`config.mk`:
```
export PLATFORM = ihp-sg13g2
export DESIGN_NAME = tcp_open_retry_ctrl
export DESIGN_NICKNAME = d
export VERILOG_FILES = /design/src/rtl/tcp_open_retry_ctrl.sv
export SDC_FILE = /design/constraint.sdc
export NUM_CORES = 1
export LEC_CHECK = 0
export BUFFER_PORTS_ARGS = -buffer_cell sg13g2_buf_2
export CELL_PAD_IN_SITES_DETAIL_PLACEMENT = 1
export CELL_PAD_IN_SITES_GLOBAL_PLACEMENT = 1
export CORE_ASPECT_RATIO = 1.4
export CORE_MARGIN = 35
export CORE_UTILIZATION = 23
export DETAILED_ROUTE_END_ITERATION = 10
export PLACE_DENSITY_LB_ADDON = 0.1
export SYNTH_ARGS = -nofsm -noshare
export SYNTH_HDL_FRONTEND = slang
export SYNTH_SLANG_ARGS = --single-unit
```
`constraint.sdc`:
```
create_clock -name clk -period 1.9 [get_ports clk]
set_input_delay 0.38 -clock clk [delete_from_list [all_inputs] [get_ports clk]]
set_output_delay 0.38 -clock clk [all_outputs]
set_load 0.005 [all_outputs]
```
`src/rtl/tcp_open_retry_ctrl.sv`:
```
// ---------------------------------------------------------------------------
// tcp_open_retry_ctrl : forwards one TCP open request to the TOE, retrying
// on failure/timeout with a fixed back-off; returns one result word. Rev 1.0
// ---------------------------------------------------------------------------
`default_nettype none

module tcp_open_retry_ctrl #(
  parameter int unsigned TIMEOUT_CYCLES = 32'h0EE6_B280,
  parameter int unsigned MAX_ATTEMPTS   = 3,
  parameter int unsigned BACKOFF_CYCLES = 1024
) (
  input  logic        clk,
  input  logic        rst,
  input  logic        s_req_valid,
  output logic        s_req_ready,
  input  logic [47:0] s_req_data,
  output logic        m_toe_open_valid,
  input  logic        m_toe_open_ready,
  output logic [47:0] m_toe_open_data,
  input  logic        s_toe_status_valid,
  output logic        s_toe_status_ready,
  input  logic [23:0] s_toe_status_data,
  output logic        m_result_valid,
  input  logic        m_result_ready,
  output logic [31:0] m_result_data,
  output logic        busy,
  output logic [31:0] stat_attempts,
  output logic [31:0] stat_timeouts,
  output logic [31:0] stat_stray
);

  localparam logic [31:0] TMO_LAST     = 32'(TIMEOUT_CYCLES - 1);
  localparam logic [31:0] BACKOFF_LAST = 32'(BACKOFF_CYCLES - 1);
  localparam logic [3:0]  MAX_ATT      = 4'(MAX_ATTEMPTS);

  typedef enum logic [2:0] {
    ST_IDLE    = 3'd0,
    ST_SEND    = 3'd1,
    ST_WAIT    = 3'd2,
    ST_BACKOFF = 3'd3,
    ST_REPORT  = 3'd4
  } state_t;

  state_t      state_q, state_d;
  logic [47:0] open_data_q, open_data_d;
  logic [31:0] result_q, result_d;
  logic [31:0] timer_q, timer_d;
  logic [3:0]  attempt_q, attempt_d;
  logic [31:0] stat_attempts_q, stat_attempts_d;
  logic [31:0] stat_timeouts_q, stat_timeouts_d;
  logic [31:0] stat_stray_q, stat_stray_d;

  logic        fail;
  logic        fail_tmo;

  // Upper status bits carry nothing for this block.
  logic unused_status_hi;
  assign unused_status_hi = ^s_toe_status_data[23:17];

  always_comb begin
    state_d         = state_q;
    open_data_d     = open_data_q;
    result_d        = result_q;
    timer_d         = timer_q;
    attempt_d       = attempt_q;
    stat_attempts_d = stat_attempts_q;
    stat_timeouts_d = stat_timeouts_q;
    stat_stray_d    = stat_stray_q;
    fail            = 1'b0;
    fail_tmo        = 1'b0;

    if (s_toe_status_valid && (state_q != ST_WAIT)) begin
      stat_stray_d = stat_stray_q + 32'd1;
    end

    case (state_q)
      ST_IDLE: begin
        if (s_req_valid) begin
          open_data_d = s_req_data;
          attempt_d   = 4'd0;
          state_d     = ST_SEND;
        end
      end
      ST_SEND: begin
        if (m_toe_open_ready) begin
          attempt_d       = attempt_q + 4'd1;
          stat_attempts_d = stat_attempts_q + 32'd1;
          timer_d         = 32'd0;
          state_d         = ST_WAIT;
        end
      end
      ST_WAIT: begin
        timer_d = timer_q + 32'd1;
        // A status beat takes priority over a coincident expiry.
        if (s_toe_status_valid) begin
          if (s_toe_status_data[16]) begin
            result_d = {8'h00, attempt_q, 2'b00, 1'b0, 1'b1, s_toe_status_data[15:0]};
            state_d  = ST_REPORT;
          end else begin
            fail = 1'b1;
          end
        end else if (timer_q == TMO_LAST) begin
          fail            = 1'b1;
          fail_tmo        = 1'b1;
          stat_timeouts_d = stat_timeouts_q + 32'd1;
        end
        if (fail) begin
          if (attempt_q < MAX_ATT) begin
            timer_d = 32'd0;
            state_d = ST_BACKOFF;
          end else begin
            result_d = {8'h00, attempt_q, 2'b00, fail_tmo, 1'b0, 16'h0000};
            state_d  = ST_REPORT;
          end
        end
      end
      ST_BACKOFF: begin
        if (timer_q == BACKOFF_LAST) begin
          state_d = ST_SEND;
        end else begin
          timer_d = timer_q + 32'd1;
        end
      end
      ST_REPORT: begin
        if (m_result_ready) begin
          state_d = ST_IDLE;
        end
      end
      default: begin
        state_d = ST_IDLE;
      end
    endcase
  end

  always_ff @(posedge clk) begin
    if (rst) begin
      state_q         <= ST_IDLE;
      open_data_q     <= 48'd0;
      result_q        <= 32'd0;
      timer_q         <= 32'd0;
      attempt_q       <= 4'd0;
      stat_attempts_q <= 32'd0;
      stat_timeouts_q <= 32'd0;
      stat_stray_q    <= 32'd0;
    end else begin
      state_q         <= state_d;
      open_data_q     <= open_data_d;
      result_q        <= result_d;
      timer_q         <= timer_d;
      attempt_q       <= attempt_d;
      stat_attempts_q <= stat_attempts_d;
      stat_timeouts_q <= stat_timeouts_d;
      stat_stray_q    <= stat_stray_d;
    end
  end

  // Handshake outputs are pure decodes of the state register.
  assign s_req_ready        = (state_q == ST_IDLE);
  assign m_toe_open_valid   = (state_q == ST_SEND);
  assign m_result_valid     = (state_q == ST_REPORT);
  assign busy               = (state_q != ST_IDLE);
  assign s_toe_status_ready = 1'b1;
  assign m_toe_open_data    = open_data_q;
  assign m_result_data      = result_q;
  assign stat_attempts      = stat_attempts_q;
  assign stat_timeouts      = stat_timeouts_q;
  assign stat_stray         = stat_stray_q;

endmodule

`default_nettype wire

```
`ihp-sg13g2_excerpts/config.mk`:
```
# Excerpt of ihp-sg13g2/config.mk
# The design's config.mk overrides what is set with ?=.
export DONT_USE_CELLS += \
sg13g2_lgcp_1 \
sg13g2_sighold \
sg13g2_slgcp_1 \
sg13g2_dfrbp_2
export IO_PLACER_V ?= Metal2
export IO_PLACER_H ?= Metal3
export CORE_MARGIN ?= 17.5
export PLACE_DENSITY ?= 0.65
export MIN_ROUTING_LAYER    ?= Metal2
export MAX_ROUTING_LAYER    ?= Metal5
```
`ihp-sg13g2_excerpts/tech.lef`:
```
# Excerpt of ihp-sg13g2/lef/sg13g2_tech.lef
LAYER Metal1
  TYPE ROUTING ;
  DIRECTION HORIZONTAL ;
  PITCH 0.42 ;
  WIDTH 0.16 ;
END Metal1
LAYER Metal2
  TYPE ROUTING ;
  DIRECTION VERTICAL ;
  PITCH 0.48 ;
  WIDTH 0.20 ;
END Metal2
LAYER Metal3
  TYPE ROUTING ;
  DIRECTION HORIZONTAL ;
  PITCH 0.42 ;
  WIDTH 0.20 ;
END Metal3
LAYER Metal4
  TYPE ROUTING ;
  DIRECTION VERTICAL ;
  PITCH 0.48 ;
  WIDTH 0.20 ;
END Metal4
LAYER Metal5
  TYPE ROUTING ;
  DIRECTION HORIZONTAL ;
  PITCH 0.42 ;
  WIDTH 0.20 ;
END Metal5
# Excerpt of ihp-sg13g2/lef/sg13g2_stdcell.lef
SITE CoreSite
  CLASS CORE ;
  SIZE 0.48 BY 3.78 ;
END CoreSite
```
`ihp-sg13g2_excerpts/setRC.tcl`:
```
# Excerpt of ihp-sg13g2/setRC.tcl
# Resistance in kohm and capacitance in pF, per um of wire. Final timing uses extracted values instead.
set_layer_rc -layer Metal2 -resistance 2.53519E-03 -capacitance 1.69121E-04
set_layer_rc -layer Metal3 -resistance 1.54329E-03 -capacitance 1.82832E-04
set_layer_rc -layer Metal4 -resistance 6.31424E-04 -capacitance 1.66454E-04
set_layer_rc -layer Metal5 -resistance 6.84051E-04 -capacitance 8.57431E-05
set_wire_rc -signal -resistance 2.07259E-03 -capacitance 1.73072E-04
set_wire_rc -clock -resistance 2.48603E-03 -capacitance 1.44812E-04
```
`ihp-sg13g2_excerpts/cells.lib`:
```
/* Parts of the Liberty data used for synthesis and timing (excerpt, values as in the source).
   Cells: for some kinds of gate, the type with the most instances after synthesis of run 1. It also
   covers part of the worst setup path after layout of run 1. Delay tables are given for some arcs
   of that path, cut to the rows and columns near its slews and loads. Everything else is left out.
   */
/* ihp-sg13g2/lib/sg13g2_stdcell_typ_1p20V_25C.lib */
library (sg13g2_stdcell_typ_1p20V_25C) {
  delay_model : table_lookup;
  capacitive_load_unit (1,pf);
  leakage_power_unit : "1pW";
  time_unit : "1ns";
  voltage_unit : "1V";
  nom_temperature : 25;
  nom_voltage : 1.2;
  operating_conditions (sg13g2_stdcell_typ_1p20V_25C) {
    process : 1;
    temperature : 25;
    voltage : 1.2;
  }
  lu_table_template (TIMING_DELAY_7x7ds1) {
    variable_1 : input_net_transition;
    variable_2 : total_output_net_capacitance;
  }
  cell (sg13g2_a21oi_1) {
    area : 9.072;
    cell_leakage_power : 114.477;
    pin (Y) {
      direction : "output";
      function : "!((A1*A2)+B1)";
    }
    pin (A1) {
      direction : "input";
      capacitance : 0.00301392;
    }
    pin (A2) {
      direction : "input";
      capacitance : 0.00304949;
    }
    pin (B1) {
      direction : "input";
      capacitance : 0.00287829;
    }
  }
  cell (sg13g2_buf_1) {
    area : 7.2576;
    pin (X) {
      direction : "output";
      function : "A";
      timing () {
        related_pin : "A";
        timing_sense : positive_unate;
        timing_type : combinational;
        cell_fall (TIMING_DELAY_7x7ds1) {
          index_1 ("0.0186, 0.0966, 0.174, 0.3294");
          index_2 ("0.001, 0.0234, 0.039");
          values ( \
            "0.0526983, 0.107891, 0.142774", \
            "0.0854813, 0.142136, 0.177085", \
            "0.105421, 0.163464, 0.198522", \
            "0.132725, 0.194589, 0.229552" \
          );
        }
      }
    }
    pin (A) {
      direction : "input";
      capacitance : 0.00226339;
    }
  }
  cell (sg13g2_dfrbpq_1) {
    area : 48.9888;
    cell_leakage_power : 510.516;
    pin (Q) {
      direction : "output";
      function : "IQ";
      timing () {
        related_pin : "CLK";
        timing_sense : non_unate;
        timing_type : rising_edge;
        cell_rise (TIMING_DELAY_7x7ds1) {
          index_1 ("0.0186, 0.0966");
          index_2 ("0.001, 0.0234, 0.039");
          values ( \
            "0.156312, 0.221556, 0.264872", \
            "0.193883, 0.259702, 0.303134" \
          );
        }
      }
    }
    pin (CLK) {
      direction : "input";
      capacitance : 0.00276968;
    }
    pin (D) {
      direction : "input";
      capacitance : 0.00141962;
    }
    pin (RESET_B) {
      direction : "input";
      capacitance : 0.00508666;
    }
    ff (IQ,IQN) {
      clear : "RESET_B'";
      clocked_on : "CLK";
      next_state : "D";
    }
  }
  cell (sg13g2_nand2_1) {
    area : 7.2576;
    cell_leakage_power : 81.2456;
    pin (Y) {
      direction : "output";
      function : "!(A*B)";
    }
    pin (A) {
      direction : "input";
      capacitance : 0.00288593;
    }
    pin (B) {
      direction : "input";
      capacitance : 0.00297812;
    }
  }
  cell (sg13g2_nand3_1) {
    area : 9.072;
    pin (Y) {
      direction : "output";
      function : "!(A*B*C)";
      timing () {
        related_pin : "B";
        timing_sense : negative_unate;
        timing_type : combinational;
        cell_fall (TIMING_DELAY_7x7ds1) {
          index_1 ("0.0186, 0.0966");
          index_2 ("0.001, 0.0234, 0.039");
          values ( \
            "0.0533148, 0.188643, 0.281644", \
            "0.0793009, 0.223065, 0.316535" \
          );
        }
      }
    }
    pin (A) {
      direction : "input";
      capacitance : 0.00287977;
    }
    pin (B) {
      direction : "input";
      capacitance : 0.00300949;
    }
    pin (C) {
      direction : "input";
      capacitance : 0.00297917;
    }
  }
  cell (sg13g2_nor2_1) {
    area : 7.2576;
    cell_leakage_power : 82.9235;
    pin (Y) {
      direction : "output";
      function : "!(A+B)";
    }
    pin (A) {
      direction : "input";
      capacitance : 0.00304068;
    }
    pin (B) {
      direction : "input";
      capacitance : 0.00291906;
    }
  }
  cell (sg13g2_nor3_2) {
    area : 16.3296;
    pin (Y) {
      direction : "output";
      function : "!(A+B+C)";
      timing () {
        related_pin : "A";
        timing_sense : negative_unate;
        timing_type : combinational;
        cell_rise (TIMING_DELAY_7x7ds1) {
          index_1 ("0.0966, 0.174");
          index_2 ("0.001, 0.0468");
          values ( \
            "0.0948904, 0.301871", \
            "0.109775, 0.323608" \
          );
        }
      }
    }
    pin (A) {
      direction : "input";
      capacitance : 0.00575969;
    }
    pin (B) {
      direction : "input";
      capacitance : 0.0057518;
    }
    pin (C) {
      direction : "input";
      capacitance : 0.00557185;
    }
  }
}
```
# --- Word-level counts from Yosys, hierarchy flattened ---
# Index checks and enable logic that the tools add are counted.
classes:
  n_eq_ne: 14
  n_lt_le_gt_ge: 1
  bitwise_logic: 1
  n_reduce_logical: 11
  addsub: 5
  mux: 26
ops:
  columns: ["op", "count"]
  rows:
  - ["2-to-1 mux 32 bit", 8]
  - ["adder 32 x 1 -> 32 bit (second input constant)", 4]
  - ["case mux 32 bit (3 select lines)", 1]
  - ["== test 32 x 10 -> 1 bit (second input constant)", 1]
  - ["== test 32 x 28 -> 1 bit (second input constant)", 1]
  - ["2-to-1 mux 3 bit", 8]
  - ["case mux 3 bit (5 select lines)", 1]
  - ["AND reduction 3 bit", 3]
  - ["2-to-1 mux 4 bit", 2]
  - ["case mux 4 bit (2 select lines)", 1]
  - ["== test 3 x 2 -> 1 bit (second input constant)", 2]
  - ["inequality test 2 bit (second input constant)", 3]
  - ["inequality test 3 bit (second input constant)", 2]
  - ["AND reduction 6 bit", 1]
  - ["nonzero test 3 bit", 2]
  - ["2-to-1 mux 1 bit", 5]
  - ["adder 4 x 1 -> 4 bit (second input constant)", 1]
  - ["< comparator 4 x 2 -> 1 bit (second input constant)", 1]
  - ["inequality test 2 x 1 -> 1 bit (second input constant)", 2]
  - ["AND reduction 2 bit", 2]
  - ["== test 3 x 1 -> 1 bit (second input constant)", 1]
  - ["== test 3 bit (second input constant)", 1]
  - ["zero test 3 bit", 1]
  - ["inequality test 3 x 2 -> 1 bit (second input constant)", 1]
  - ["3 further kinds", 3]
word_totals:
  ff_bits: 215

# --- Logic depth before layout (Yosys ltp) ---
# Gate-level depths: netlist of run 1.
depth:
  ltp_word: 6
  mapped_depth: 11
  ltp_nobuf: 6

# --- Worst setup path after synthesis of run 1 ---
# OpenSTA, ideal clock, no wires.
synth_path:
  kind: "input to register"
  startpoint: "input port s_toe_status_valid"
  endpoint: "register stat_stray_q[30], in the netlist stat_stray[30]"
  arrival_time_ns: 1.463
  setup_ns: 0.127
  cell_stages: 10
  slack_ns: 0.310
  path_cell_list: "buf_4 and3_1 o21ai_1 buf_2 nor4_1 buf_2 nand4_1 buf_2 or4_1 a21oi_1"
synth_via:
  elab_chain_len: 1
synth_lines:
  columns: ["element", "line_no", "source"]
  rows:
  - ["start, declared", "20", "input logic s_toe_status_valid,"]
  - ["logical AND 1 bit", "72", "if (s_toe_status_valid && (state_q != ST_WAIT)) begin"]
  - ["end signal, assigned", "153", "stat_stray_q <= stat_stray_d;"]
  - ["end, declared", "51", "logic [31:0] stat_stray_q, stat_stray_d;"]
# Every way passes these cells.
# A chain may end at the register's enable or synchronous reset.

# --- Worst setup path after layout of run 1 ---
layout_path:
  startpoint: "register timer_q[1]"
  endpoint: "register timer_q[11]"
layout_via:
  elab_chain_len: 6
  word_cells_on_any_way: 12
  cone_classes: "add/sub: 1; eq/ne: 3; mux: 7; reduce/logical: 1"
layout_lines:
  columns: ["element", "line_no", "source"]
  rows:
  - ["start, declared", "47", "logic [31:0] timer_q, timer_d;"]
  - ["start signal, assigned", "149", "timer_q <= timer_d;"]
  - ["parallel branches: the longest is 6 deep, another holds adder 32 x 1 -> 32 bit", null, null]
# Parallel ways; which one is timed is not known. The select of a mux whose other input is x is not followed.

# --- Cells and area after synthesis of run 1, for the excerpt's cell types ---
synth_cell_usage:
  columns: ["cell_type", "count", "area_um2"]
  rows:
  - ["dfrbpq_1", 215, 10532.6]
  - ["nand2_1", 178, 1291.9]
  - ["nor2_1", 132, 958.0]
  - ["a21oi_1", 96, 870.9]
  - ["buf_1", 58, 420.9]
  - ["nand3_1", 50, 453.6]
  - ["nor3_2", 4, 65.3]
  - ["other types (27)", 420, 4818.9]
  - ["total", 1153, 19412.2]

# --- Worst setup path after layout of run 1, arc by arc ---
# Extracted parasitics: loads include the wires, and delays are computed at the effective capacitance, not at the whole load.
layout_launch:
  kind: "register to register"
  launch_clk_at_ns: 0.2545
layout_path_arcs:
  columns: ["cell_type", "arc", "edges", "input_wire_delay_ns", "input_transition_ns", "fanout", "output_load_pF", "arc_delay_ns", "t_out_ns"]
  rows:
  - ["dfrbpq_1", "CLK->Q", "rise->rise", 0.0000, 0.0246, 5, 0.0198, 0.2141, 0.4686]
  - ["nand4_1", "B->Y", "rise->fall", 0.0001, 0.0879, 1, 0.0031, 0.1115, 0.5802]
  - ["buf_1", "A->X", "fall->fall", 0.0000, 0.0782, 3, 0.0253, 0.1379, 0.7181]
  - ["buf_1", "A->X", "fall->fall", 0.0009, 0.0849, 6, 0.0295, 0.1504, 0.8693]
  - ["nor3_2", "A->Y", "fall->rise", 0.0002, 0.0972, 3, 0.0173, 0.1687, 1.0383]
  - ["buf_1", "A->X", "rise->rise", 0.0003, 0.1500, 5, 0.0194, 0.1520, 1.1906]
  - ["nand3_1", "B->Y", "rise->fall", 0.0001, 0.0878, 2, 0.0190, 0.1911, 1.3818]
  - ["buf_1", "A->X", "fall->fall", 0.0002, 0.1845, 8, 0.0313, 0.1832, 1.5652]
  - ["buf_1", "A->X", "fall->fall", 0.0005, 0.1040, 2, 0.0114, 0.1137, 1.6793]
  - ["o21ai_1", "A2->Y", "fall->rise", 0.0001, 0.0456, 1, 0.0040, 0.0898, 1.7692]
  - ["a21oi_1", "A1->Y", "rise->fall", 0.0000, 0.0776, 1, 0.0026, 0.0690, 1.8382]
layout_path_end:
  arrival_time_ns: 1.8382
  required_time_ns: 2.0340
  slack_ns: 0.1958

==> results of run 1 <==
-- worst paths after layout --
path,start,endpoint,depth (start not counted),slack [ns]
max,timer_q[1],timer_q[11],10,0.20
min,m_result_data[28],m_result_data[28],1,0.27
max reg2reg,timer_q[1],timer_q[11],10,0.20
min reg2reg,m_result_data[28],m_result_data[28],1,0.27
-- cell families (layout without fill, tap and decap cells) --
logic type                count (synthesis)  count (layout)
other                                     1             216
muxes                                     3               3
xor gates and xnor gates                 97              97
and+or+nand+nor                         579             579
AOI/OAI and AO/OA                       137             137
DFF                                     215             215
buffers and inverters                   121             443
-- placed cells by master, fill, tap and decap left out, types with 18 or more instances in the layout --
cell / netlist / routed
sg13g2_nor3_1: 25 / 25
sg13g2_buf_16: 0 / 33
sg13g2_buf_2: 21 / 267
sg13g2_o21ai_1: 28 / 28
sg13g2_and2_1: 34 / 34
sg13g2_xnor2_1: 43 / 43
sg13g2_nor4_1: 18 / 18
sg13g2_inv_1: 33 / 34
sg13g2_buf_1: 58 / 101
sg13g2_nand4_1: 49 / 49
sg13g2_xor2_1: 54 / 54
sg13g2_nand2_1: 178 / 178
sg13g2_a21oi_1: 96 / 96
sg13g2_nor2_1: 132 / 132
sg13g2_tiehi: 1 / 216
sg13g2_dfrbpq_1: 215 / 215
sg13g2_nand3_1: 50 / 50
-- power by group --
group | switching (W) | internal [W] | total [W]
sequential | 0.0000444 | 0.00630 | 0.00634
clock | 0.00142 | 0.00253 | 0.00395
combinational | 0.000423 | 0.000249 | 0.000672
total | 0.00189 | 0.00908 | 0.0110
-- routing by layer --
| layer | vias to the layer above | wire (microns) |
|---|---|---|
| Metal1 | 4898 | - |
| Metal2 | 3978 | 25700 |
| Metal3 | 20 | 27200 |
| Metal4 | 0 | 87 |
| Metal5 | - | 0 |
-- sequential cells by signal, summed over array words and instances, names as in the netlist --
name and flops:
attempt_q 4, m_result_data 32, m_toe_open_data 48, stat_attempts 32
stat_stray 32, stat_timeouts 32, state_q 3, timer_q 32
-- what timing repair did --
action	CTS	global route
setup endpoints to repair	0	10
resized for setup	0	1
setup buffers	0	2
-- metrics by stage --
step / utilization / cells
2_1_floorplan: - / 1368
3_3_place_gp: 0.281 / 1654
3_5_place_dp: 0.281 / 1654
4_1_cts: 0.299 / 1688
5_1_grt: 0.299 / 1690
6_report: 0.299 / 1690
-- cell type report --
| type | count | area (sq um) |
|---|---|---|
| fillers | 6091 | 58500 |
| tie cells | 216 | 1570 |
| flip-flops and latches | 215 | 10500 |
| repair buffers | 376 | 3280 |
| multi-input cells | 816 | 7920 |
| clock inverters | 1 | 5.44 |
| clock buffers | 33 | 1500 |
| inverters | 33 | 180 |
==> results.rst, run 1 <==
.. list-table::
   :header-rows: 1

   * - Metric
     - Value
   * - Run status
     - finished, final reports clean
   * - Share of the cycle needed by the critical path after routing
     - 0.897
   * - DRC viols
     - 0
   * - Chip Height
     - 414 microns
   * - CTS Root Cell
     - sg13g2_buf_16
   * - Number of rows created at floorplan
     - 90
   * - Total setup violations reported at the end of the flow
     - 0
   * - Count of TritonRoute iterations in the first routing pass
     - 4
   * - Mapped Avg Cell Area
     - 16.8 sq um
   * - Kind of critical path
     - flop to flop
   * - Dominant cell by count in the synthesized netlist
     - sg13g2_dfrbpq_1
   * - Die Area
     - about 0.13 sq mm
   * - Starting utilization of the core area
     - 0.233
   * - Post-synth top cells
     - sg13g2_dfrbpq_1, sg13g2_nand2_1, sg13g2_nor2_1
   * - Last weighted congestion value of the routability-driven placer
     - around 0.57
   * - Leading cell types by total area after synthesis
     - sg13g2_dfrbpq_1, sg13g2_nand2_1, sg13g2_nor2_1
   * - Area share of and/or/nand/nor cells after synthesis
     - 0.266
   * - Fraction of synthesized cell area in xor and xnor cells
     - 0.0725
   * - CP Max Fanout
     - 8
   * - Fmax
     - ~0.59 GHz
   * - Global-route track usage on Metal3
     - 0.0959
   * - Average wire per cell in the routed design
     - approximately 31 microns
   * - Compound-gate portion of the synthesized area
     - 0.0670
   * - CP arrival
     - approximately 1.8 ns
   * - Area after DPL
     - around 0.023 sq mm
   * - Worst Hold Margin
     - around 0.27 ns
   * - Core Footprint
     - between 0.08 and 0.09 sq mm
   * - Pin slew with the least headroom to its limit
     - about 0.35 ns
   * - Ratio of routed vias to standard cells
     - between 5 and 6
   * - Kind of end point of the critical path
     - flop
   * - Post-synthesis instance area
     - about 0.019 sq mm
   * - Global-route wire length before repair
     - between 70 and 80 mm
   * - Fin Setup TNS
     - 0 ns
   * - Worst min-delay path category
     - flop to flop
   * - Clock sinks
     - ~220
   * - Worst path setup slack after routing
     - 0.196 ns
   * - Proportion of netlist area held by the largest area contributor
     - 0.543
   * - Final Routed Wirelength
     - around 53 mm
   * - Largest delay share family, worst path
     - buffers and inverters
   * - Number of warnings issued by yosys
     - 1
   * - Slew HR
     - 0.861
   * - Final total power
     - 0.0110 W
   * - Total Routing Usage GR
     - 0.0521
   * - Leakage power figure
     - 3620 nW
   * - Mux cell area share after synthesis
     - 0.00280
   * - Total of buffers placed on input and output ports
     - 250
   * - Cell Pwr Density
     - 439 mW/mm^2
   * - Critical path buffers and inverters
     - 5
   * - CTS HTree Levels
     - 2
   * - Main synth FF type
     - sg13g2_dfrbpq_1
   * - Antenna diode instance count
     - 0
   * - Placed wire-length estimate
     - around 44 mm
   * - Data required time at the worst endpoint
     - ~2.0 ns
   * - Total CTS buffers
     - 32
   * - Cell chain of the critical path
     - nand4_1, buf_1, buf_1, nor3_2, buf_1, nand3_1, buf_1, buf_1, o21ai_1, a21oi_1
   * - N_taps
     - 0
   * - Cell type with the highest aggregate area in the netlist
     - sg13g2_dfrbpq_1
   * - RSZ-0062 raised after global routing
     - no
   * - Via count
     - approximately 8.9k
   * - Number of nets in the layout
     - roughly 1.8k
   * - Count of boundary I/O pins
     - about 260
   * - Cell variety after synth
     - 34
   * - Final global-route overflow total
     - 0
   * - Number of DRC violations after detailed-routing iteration 0
     - 298
   * - Place WS
     - about 0.11 ns
   * - Share of post-route cells with drive strength above 1
     - 0.193
   * - Count of mapped cells out of synthesis
     - 1153
   * - Metal4 usage in global routing
     - 0.000129
   * - Sequential area share after synthesis
     - 0.543
   * - Area growth syn-to-layout
     - 28.7%
   * - Max-fanout violation count
     - 0
   * - Shortest period the worst path allows
     - ~1.7 ns
   * - Antenna violations before repair
     - 0
   * - Max Cap Violations
     - 0
   * - Metal2 layer usage reported by global route
     - 0.114
   * - Design area
     - around 0.025 sq mm
   * - Clock-pin transition on the worst setup and hold timing paths
     - ~0.030 ns
   * - Busiest metal layer after global routing
     - Metal2
   * - Number of hold-slack violations in the final timing report
     - 0
   * - Max Transition Viols Final
     - 0
   * - Pin count of the biggest net entering global routing
     - 9
   * - Max IR drop VDD
     - a little over 5000 uV
   * - Via count of the first global-routing pass
     - about 9.7k
   * - Worst-skew pair later-pin latency
     - 0.26 ns
   * - Library cell appearing most often on the critical path
     - sg13g2_buf_1
   * - Chip width
     - ~320 microns
   * - Number of hold buffers added after cts
     - 0
   * - Largest family of logic cells by synthesized area
     - simple AND/OR/NAND/NOR gates
   * - Crit path launch type
     - flop
   * - FF+latch count, synth
     - between 200 and 250
   * - Antenna-violating nets left
     - 0
   * - Slowest library cell on the worst path
     - sg13g2_dfrbpq_1
   * - Clock skew after layout
     - around 0.0046 ns
   * - Delay of the slowest cell on the worst path
     - around 0.21 ns
   * - Maximum buffer depth of the clock tree
     - 3
   * - CTS tree
     - built
(Power assumes the default switching activity.)
==> inputs of run 2 (changes only) <==
--- a/config.mk
+++ b/config.mk
@@ -12,7 +12,7 @@
 export CORE_MARGIN = 35
 export CORE_UTILIZATION = 23
 export DETAILED_ROUTE_END_ITERATION = 10
-export PLACE_DENSITY_LB_ADDON = 0.1
+export PLACE_DENSITY = 0.53
 export SYNTH_ARGS = -nofsm -noshare
 export SYNTH_HDL_FRONTEND = slang
 export SYNTH_SLANG_ARGS = --single-unit
==> run 2 against run 1 <==
Cell area shrank 0.71%; highest routed layer unchanged; utilization fell by 0.21 points; critical endpoint is now stat_timeouts[16]; combinational power fell by 4.2%; worst setup slack better by 0.043 ns; via count grew 0.87%.
==> results.rst, run 2 (same netlist as run 1, synthesis figures left out) <==
.. list-table::
   :header-rows: 1

   * - Metric
     - Value
   * - Chip Height
     - 414 microns (unchanged)
   * - DRC viols
     - 0 (unchanged)
   * - Area growth syn-to-layout
     - 27.8%
   * - N_taps
     - 0 (unchanged)
   * - Antenna-violating nets left
     - 0 (unchanged)
   * - CTS HTree Levels
     - 2 (unchanged)
   * - Place WS
     - 0.162 ns (+0.0543 ns)
   * - Average wire per cell in the routed design
     - 30.8 microns (-1.8%)
   * - Pin slew with the least headroom to its limit
     - 0.330 ns (-0.0180 ns)
   * - Post-layout utilization of the core
     - 0.297 (-0.00213)
   * - Kind of end point of the critical path
     - flop
   * - Worst-skew pair later-pin latency
     - 0.26 ns (about the same)
   * - Clock skew after layout
     - 0.00727 ns (+0.00272 ns)
   * - Final Routed Wirelength
     - 51.6 mm (-2.8%)
   * - Total CTS buffers
     - 32 (unchanged)
   * - Part of the total power dissipated in the clock network
     - 0.361 (about the same)
   * - Number of DRC violations after detailed-routing iteration 0
     - 305 (+2.3%)
   * - Number of nets in the layout
     - 1750 (-1.0%)
   * - Count of TritonRoute iterations in the first routing pass
     - 4 (unchanged)
   * - Shortest period the worst path allows
     - 1.66 ns (-0.0431 ns)
   * - Max Cap Violations
     - 0 (unchanged)
   * - Clock-pin transition on the worst setup and hold timing paths
     - 0.03 ns (about the same)
   * - Die Area
     - 0.131 sq mm (unchanged)
   * - Via count
     - 8973 (+0.87%)
   * - Internal power
     - 0.00906 W (-0.22%)
   * - Starting utilization of the core area
     - 0.233 (unchanged)
   * - Worst path setup slack after routing
     - 0.239 ns (+0.0431 ns)
   * - Length of routed wiring on Metal2
     - 25.4 mm (-1.5%)
   * - Post-CTS Repair Setup Buffers
     - 0 (unchanged)
   * - Total Routing Usage GR
     - 0.0506 (-0.00157)
   * - Total setup violations reported at the end of the flow
     - 0 (unchanged)
   * - Ratio of routed vias to standard cells
     - 5.37 (+2.0%)
   * - Amount of wire on Metal3 after detailed routing
     - 26.0 mm (-4.5%)
   * - Placed wire-length estimate
     - 42.0 mm (-3.6%)
   * - Comb power frac
     - 0.059 (-0.002)
   * - Top library cells by usage in the layout, fill and taps aside
     - sg13g2_buf_2, sg13g2_tiehi, sg13g2_dfrbpq_1
   * - Fin Setup TNS
     - 0 ns (unchanged)
   * - Clock sinks
     - 215 (unchanged)
   * - Worst min-delay path category
     - flop to flop
   * - Share of the cycle needed by the critical path after routing
     - 0.874 (-0.0227)
   * - Max-fanout violation count
     - 0 (unchanged)
   * - Kind of critical path
     - flop to flop
   * - Total of buffers placed on input and output ports
     - 250 (unchanged)
   * - Maximum buffer depth of the clock tree
     - 3 (unchanged)
   * - Number of hold buffers added after cts
     - 0 (unchanged)
   * - CP Max Fanout
     - 8 (unchanged)
   * - CTS Root Cell
     - sg13g2_buf_16
   * - Max IR drop VDD
     - 7330 uV (+44%)
   * - Fmax
     - 0.602 GHz (+2.6%)
   * - Data required time at the worst endpoint
     - 2.03 ns (about the same)
   * - Leakage power figure
     - 3630 nW (+0.18%)
   * - Cell Pwr Density
     - 441 mW/mm^2 (+0.40%)
   * - Filler Cells Inserted
     - 6106 (+0.25%)
   * - CP arrival
     - 1.79 ns (-0.05 ns)
   * - Global-route wire length before repair
     - 75.4 mm (-1.6%)
   * - Run status
     - finished, final reports clean
   * - Number of hold-slack violations in the final timing report
     - 0 (unchanged)
   * - Switching power of the nets
     - 0.00188 W (-0.78%)
   * - Core Footprint
     - 0.0834 sq mm (unchanged)
   * - Via count of the first global-routing pass
     - 9806 (+0.62%)
   * - RSZ-0062 raised after global routing
     - no
   * - Last weighted congestion value of the routability-driven placer
     - 0.563 (-0.71%)
   * - Count of boundary I/O pins
     - 259 (unchanged)
   * - Antenna diode instance count
     - 0 (unchanged)
   * - Max Transition Viols Final
     - 0 (unchanged)
   * - Antenna violations before repair
     - 0 (unchanged)
   * - Final global-route overflow total
     - 0 (unchanged)
   * - Resized Gates After CTS
     - 0 (unchanged)
   * - Crit path launch type
     - flop
   * - Slew HR
     - 0.868 (+0.00717)
   * - Most frequent standard cell in the layout excluding fill and tap cells
     - sg13g2_buf_2
   * - Share of post-route cells with drive strength above 1
     - 0.189 (-0.00450)
   * - Number of rows created at floorplan
     - 90 (unchanged)
   * - CTS tree
     - built
   * - Pin count of the biggest net entering global routing
     - 9 (unchanged)
   * - Max reg flops
     - 48 (unchanged)
   * - Chip width
     - 316 microns (unchanged)
   * - Metal4 wire length
     - 179 microns (+110%)
   * - Switching share of total power
     - 0.172 (-0.000804)
   * - Flop pwr share
     - 0.580 (+0.002)
-- run 2: worst max-delay path, cell delays in order, from the launching register on --
cell and delay [ns]:
sg13g2_dfrbpq_1 0.21, sg13g2_nor4_2 0.18, sg13g2_nand3_1 0.28, sg13g2_nor4_2 0.19, sg13g2_buf_4 0.16, sg13g2_buf_1 0.17
sg13g2_nand4_1 0.16, sg13g2_xor2_1 0.13, sg13g2_nor2_1 0.05
-- run 2: path summary, 6_finish.rpt --
kind | start | end | slack, ns | cells past startpoint
setup / recovery | timer_q[28] | stat_timeouts[16] | 0.24 | 8
hold / removal | m_result_data[31] | m_result_data[31] | 0.27 | 1
setup reg to reg | timer_q[28] | stat_timeouts[16] | 0.24 | 8
hold reg to reg | m_result_data[31] | m_result_data[31] | 0.27 | 1
-- run 2: power groups by stage --
| stage | registers (W) | clock network [W] | logic [W] |
|---|---|---|---|
| after global placement | 0.00639 | 0 | 0.000663 |
| after floorplan | 0.00639 | 0 | 0.000326 |
| final | 0.00634 | 0.00395 | 0.000644 |
| after CTS | 0.00634 | 0.00407 | 0.000668 |
| after global routing | 0.00635 | 0.00424 | 0.000746 |
| after detailed placement | 0.00640 | 0 | 0.000665 |
-- run 2: cell type report --
class / instances / area (sq um) / share of cell area
tie cells: 216 / 1570 / 0.0632
repair buffers: 358 / 3100 / 0.125
inverters: 33 / 180 / 0.00724
clock buffers: 33 / 1500 / 0.0603
multi-input cells: 816 / 7920 / 0.319
clock inverters: 1 / 5.44 / 0.000219
flip-flops and latches: 215 / 10500 / 0.425
-- run 2: layer usage --
metal | track usage | vias up | share of wire
Metal2 | 0.113 | 4068 | 0.49
Metal3 | 0.0912 | 39 | 0.50
Metal5 | 0 | - | 0
Metal1 | - | 4866 | -
Metal4 | 0 | 0 | 0.0035
-- run 2: stage by stage --
step                total power (W)  hold WS (ns)  cell area, sq um  cells
CTS                          0.0111         0.243             24800   1672
floorplan                   0.00671         0.263             21000   1368
global route                 0.0113         0.240             24800   1672
detailed placement          0.00706         0.266             23300   1638
global placement            0.00705         0.263             23300   1638
finish                       0.0109         0.268             24800   1672
==> inputs of run 3 (changes only) <==
--- a/config.mk
+++ b/config.mk
@@ -10,9 +10,9 @@
 export CELL_PAD_IN_SITES_GLOBAL_PLACEMENT = 1
 export CORE_ASPECT_RATIO = 1.4
 export CORE_MARGIN = 35
-export CORE_UTILIZATION = 23
+export CORE_UTILIZATION = 39
 export DETAILED_ROUTE_END_ITERATION = 10
-export PLACE_DENSITY = 0.53
+export PLACE_DENSITY = 0.83
 export SYNTH_ARGS = -nofsm -noshare
 export SYNTH_HDL_FRONTEND = slang
 export SYNTH_SLANG_ARGS = --single-unit
==> constraint.sdc (replaced) <==
create_clock -name clk -period 1.37 [get_ports clk]
set_input_delay 0.274 -clock clk [delete_from_list [all_inputs] [get_ports clk]]
set_output_delay 0.274 -clock clk [all_outputs]
set_load 0.005 [all_outputs]
==> run 3 against run 2 <==
The run now ends with negative setup slack unresolved; clock skew grew 0.0022 ns; worst hold slack got worse by 0.13 ns; sequential cell count did not move; critical path type unchanged; largest cell class unchanged; largest power group unchanged.
==> results.rst, run 3 (same netlist as run 1, synthesis figures left out) <==
.. list-table::
   :header-rows: 1

   * - Metric
     - Value
   * - Run status
     - complete, but fails checks
   * - Violations in the final reports
     - negative setup slack
   * - # placed instances
     - 1784 (+8.9%)
   * - Cell chain of the critical path
     - nand4_1, buf_2, buf_8, buf_4, or3_1, buf_1, buf_2, nor4_2, nand2_2, xor2_1, nor2_1
   * - Chip width
     - 259 microns (-18%)
   * - N_taps
     - 0 (unchanged)
   * - Total CTS buffers
     - 32 (unchanged)
   * - Total of buffers placed on input and output ports
     - 250 (unchanged)
   * - Delay of the slowest cell on the worst path
     - 0.19 ns (-0.09 ns)
   * - Most frequent standard cell in the layout excluding fill and tap cells
     - sg13g2_buf_2
   * - Shortest period the worst path allows
     - 1.61 ns (-0.0488 ns)
   * - Number of nets in the layout
     - 1950 (+11%)
   * - Max-fanout violation count
     - 0 (unchanged)
   * - Number of hold-slack violations in the final timing report
     - 0 (unchanged)
   * - Amount of wire on Metal3 after detailed routing
     - 22.5 mm (-14%)
   * - CP Max Fanout
     - 6 (-2)
   * - Starting utilization of the core area
     - 0.396 (+0.163)
   * - Share of post-route cells with drive strength above 1
     - 0.253 (+0.0642)
   * - Post-layout utilization of the core
     - 0.556 (+0.259)
   * - Max IR drop VDD
     - 26200 uV (+260%)
   * - Count of TritonRoute iterations in the first routing pass
     - 5 (+1)
   * - Worst-skew pair later-pin latency
     - 0.31 ns (+0.05 ns)
   * - Global-route wire length before repair
     - 81.5 mm (+8.2%)
   * - Total Routing Usage GR
     - 0.0820 (+0.0314)
   * - Maximum buffer depth of the clock tree
     - 3 (unchanged)
   * - Kind of end point of the critical path
     - flop
   * - Final Routed Wirelength
     - 58.0 mm (+12%)
   * - Slowest library cell on the worst path
     - sg13g2_dfrbpq_1
   * - Place WS
     - -0.199 ns (-0.361 ns)
   * - Area growth syn-to-layout
     - 40.6%
   * - Total area of multi-input combinational cells
     - 0.00829 sq mm (+4.6%)
   * - Antenna-violating nets left
     - 0 (unchanged)
   * - Fin Setup TNS
     - -11.91 ns (-11.91 ns)
   * - Share of the cycle needed by the critical path after routing
     - 1.18 (+0.303)
   * - Core Footprint
     - 0.0491 sq mm (-41%)
   * - Ratio of routed vias to standard cells
     - 5.59 (+4.1%)
   * - Filler-free cell count of the finished design
     - 1872 (+12%)
   * - Number of hold buffers added after cts
     - 0 (unchanged)
   * - Number of rows created at floorplan
     - 69 (-23%)
   * - Largest delay share family, worst path
     - simple AND/OR/NAND/NOR gates
   * - RSZ-0062 raised after global routing
     - yes
   * - Metal4 wire length
     - 2.40 mm (+1200%)
   * - Antenna diode instance count
     - 0 (unchanged)
   * - Total setup violations reported at the end of the flow
     - 110 (+110)
   * - Clock sinks
     - 215 (unchanged)
   * - Count of boundary I/O pins
     - 259 (unchanged)
   * - Crit path launch type
     - flop
   * - Chip Height
     - 334 microns (-19%)
   * - Max Transition Viols Final
     - 0 (unchanged)
   * - Max reg flops
     - 48 (unchanged)
   * - Clock-pin transition on the worst setup and hold timing paths
     - 0.03 ns (about the same)
   * - CP arrival
     - 1.77 ns (-0.02 ns)
   * - CTS Root Cell
     - sg13g2_buf_8
   * - Pin count of the biggest net entering global routing
     - 9 (unchanged)
   * - Average wire per cell in the routed design
     - 31.0 microns (+0.42%)
   * - Placed wire-length estimate
     - 43.6 mm (+3.8%)
   * - Max Cap Violations
     - 0 (unchanged)
   * - DRC viols
     - 0 (unchanged)
   * - Worst min-delay path category
     - input pin to flop
   * - Library cell appearing most often on the critical path
     - sg13g2_buf_2
   * - Cell Pwr Density
     - 549 mW/mm^2 (+25%)
   * - Worst path setup slack after routing
     - -0.242 ns (-0.481 ns)
   * - Clock skew after layout
     - 0.00952 ns (+0.00224 ns)
   * - Length of routed wiring on Metal2
     - 33.1 mm (+30%)
   * - Leakage power figure
     - 1320 nW (-63%)
   * - Number of DRC violations after detailed-routing iteration 0
     - 607 (+99%)
   * - Data required time at the worst endpoint
     - 1.53 ns (-0.50 ns)
   * - Pin slew with the least headroom to its limit
     - 0.311 ns (-0.0193 ns)
   * - Last weighted congestion value of the routability-driven placer
     - 0.590 (+4.8%)
   * - Via count of the first global-routing pass
     - 10.6k (+8.4%)
   * - Final global-route overflow total
     - 0 (unchanged)
   * - Final total power
     - 0.0150 W (+37%)
   * - Fmax
     - 0.620 GHz (+3.0%)
   * - CTS HTree Levels
     - 2 (unchanged)
   * - CTS tree
     - built
   * - Die Area
     - 0.0864 sq mm (-34%)
   * - Via count
     - 10.5k (+17%)
   * - Critical path buffers and inverters
     - 5 (+3)
   * - Top library cells by usage in the layout, fill and taps aside
     - sg13g2_buf_2, sg13g2_tiehi, sg13g2_dfrbpq_1
   * - Filler Cells Inserted
     - 3333 (-45%)
   * - Kind of critical path
     - flop to flop
   * - Antenna violations before repair
     - 0 (unchanged)
   * - Slew HR
     - 0.876 (+0.00772)
   * - Register cell area after layout
     - 0.0105 sq mm (+0.10%)
-- run 3: cell count changes in the layout (fill, tap and decap cells not counted), moves of 14 or more --
| cell | delta |
|---|---|
| sg13g2_buf_1 | +110 |
| sg13g2_buf_8 | +30 |
| sg13g2_nor2_1 | -14 |
| sg13g2_buf_2 | +45 |
| sg13g2_buf_4 | +16 |
| sg13g2_nor2_2 | +14 |
-- run 3: worst min-delay path, cell delays in order --
cell	delay, ns
sg13g2_buf_2	0.06
sg13g2_nand2_1	0.03
sg13g2_a21oi_1	0.05
-- run 3: final cells by class --
type                    count  share of cell area
tie cells                 216              0.0575
repair buffers            558               0.195
inverters                  33             0.00658
flip-flops and latches    215               0.386
clock buffers              33              0.0509
clock inverters             1            0.000199
multi-input cells         816               0.304
-- run 3: what timing repair did --
item,CTS,global route
setup endpoints to repair,137,183
hold endpoints to repair,0,0
pin swaps,48,46
gates resized for setup,73,74
setup buffers,29,31
-- run 3: stage by stage --
step	hold WS [ns]	cell area [sq um]
global placement	0.263	24700
floorplan	0.263	21000
CTS	0.110	26700
detailed placement	0.270	24700
global route	0.101	27300
finish	0.137	27300
-- run 3: per-layer routing --
layer	vias to the layer above	GRT usage	share of wire
Metal4	2	0.00447	0.041
Metal1	5281	-	-
Metal2	4927	0.219	0.57
Metal3	248	0.114	0.39
Metal5	-	0	0.00021
-- run 3: worst paths after layout --
path,from,endpoint,slack [ns],depth (start not counted)
max,timer_q[0],timer_q[16],-0.24,11
max reg2reg,timer_q[0],timer_q[16],-0.24,11
min reg2reg,m_result_data[31],m_result_data[31],0.28,1
min,s_req_data[22],m_toe_open_data[22],0.14,3
-- run 3: power breakdown --
part | total, W | internal [W] | switching, W
Clock | 0.00506 | 0.00322 | 0.00184
Combinational | 0.00112 | 0.000461 | 0.000656
Sequential | 0.00879 | 0.00873 | 0.0000587
Total | 0.0150 | 0.0124 | 0.00256
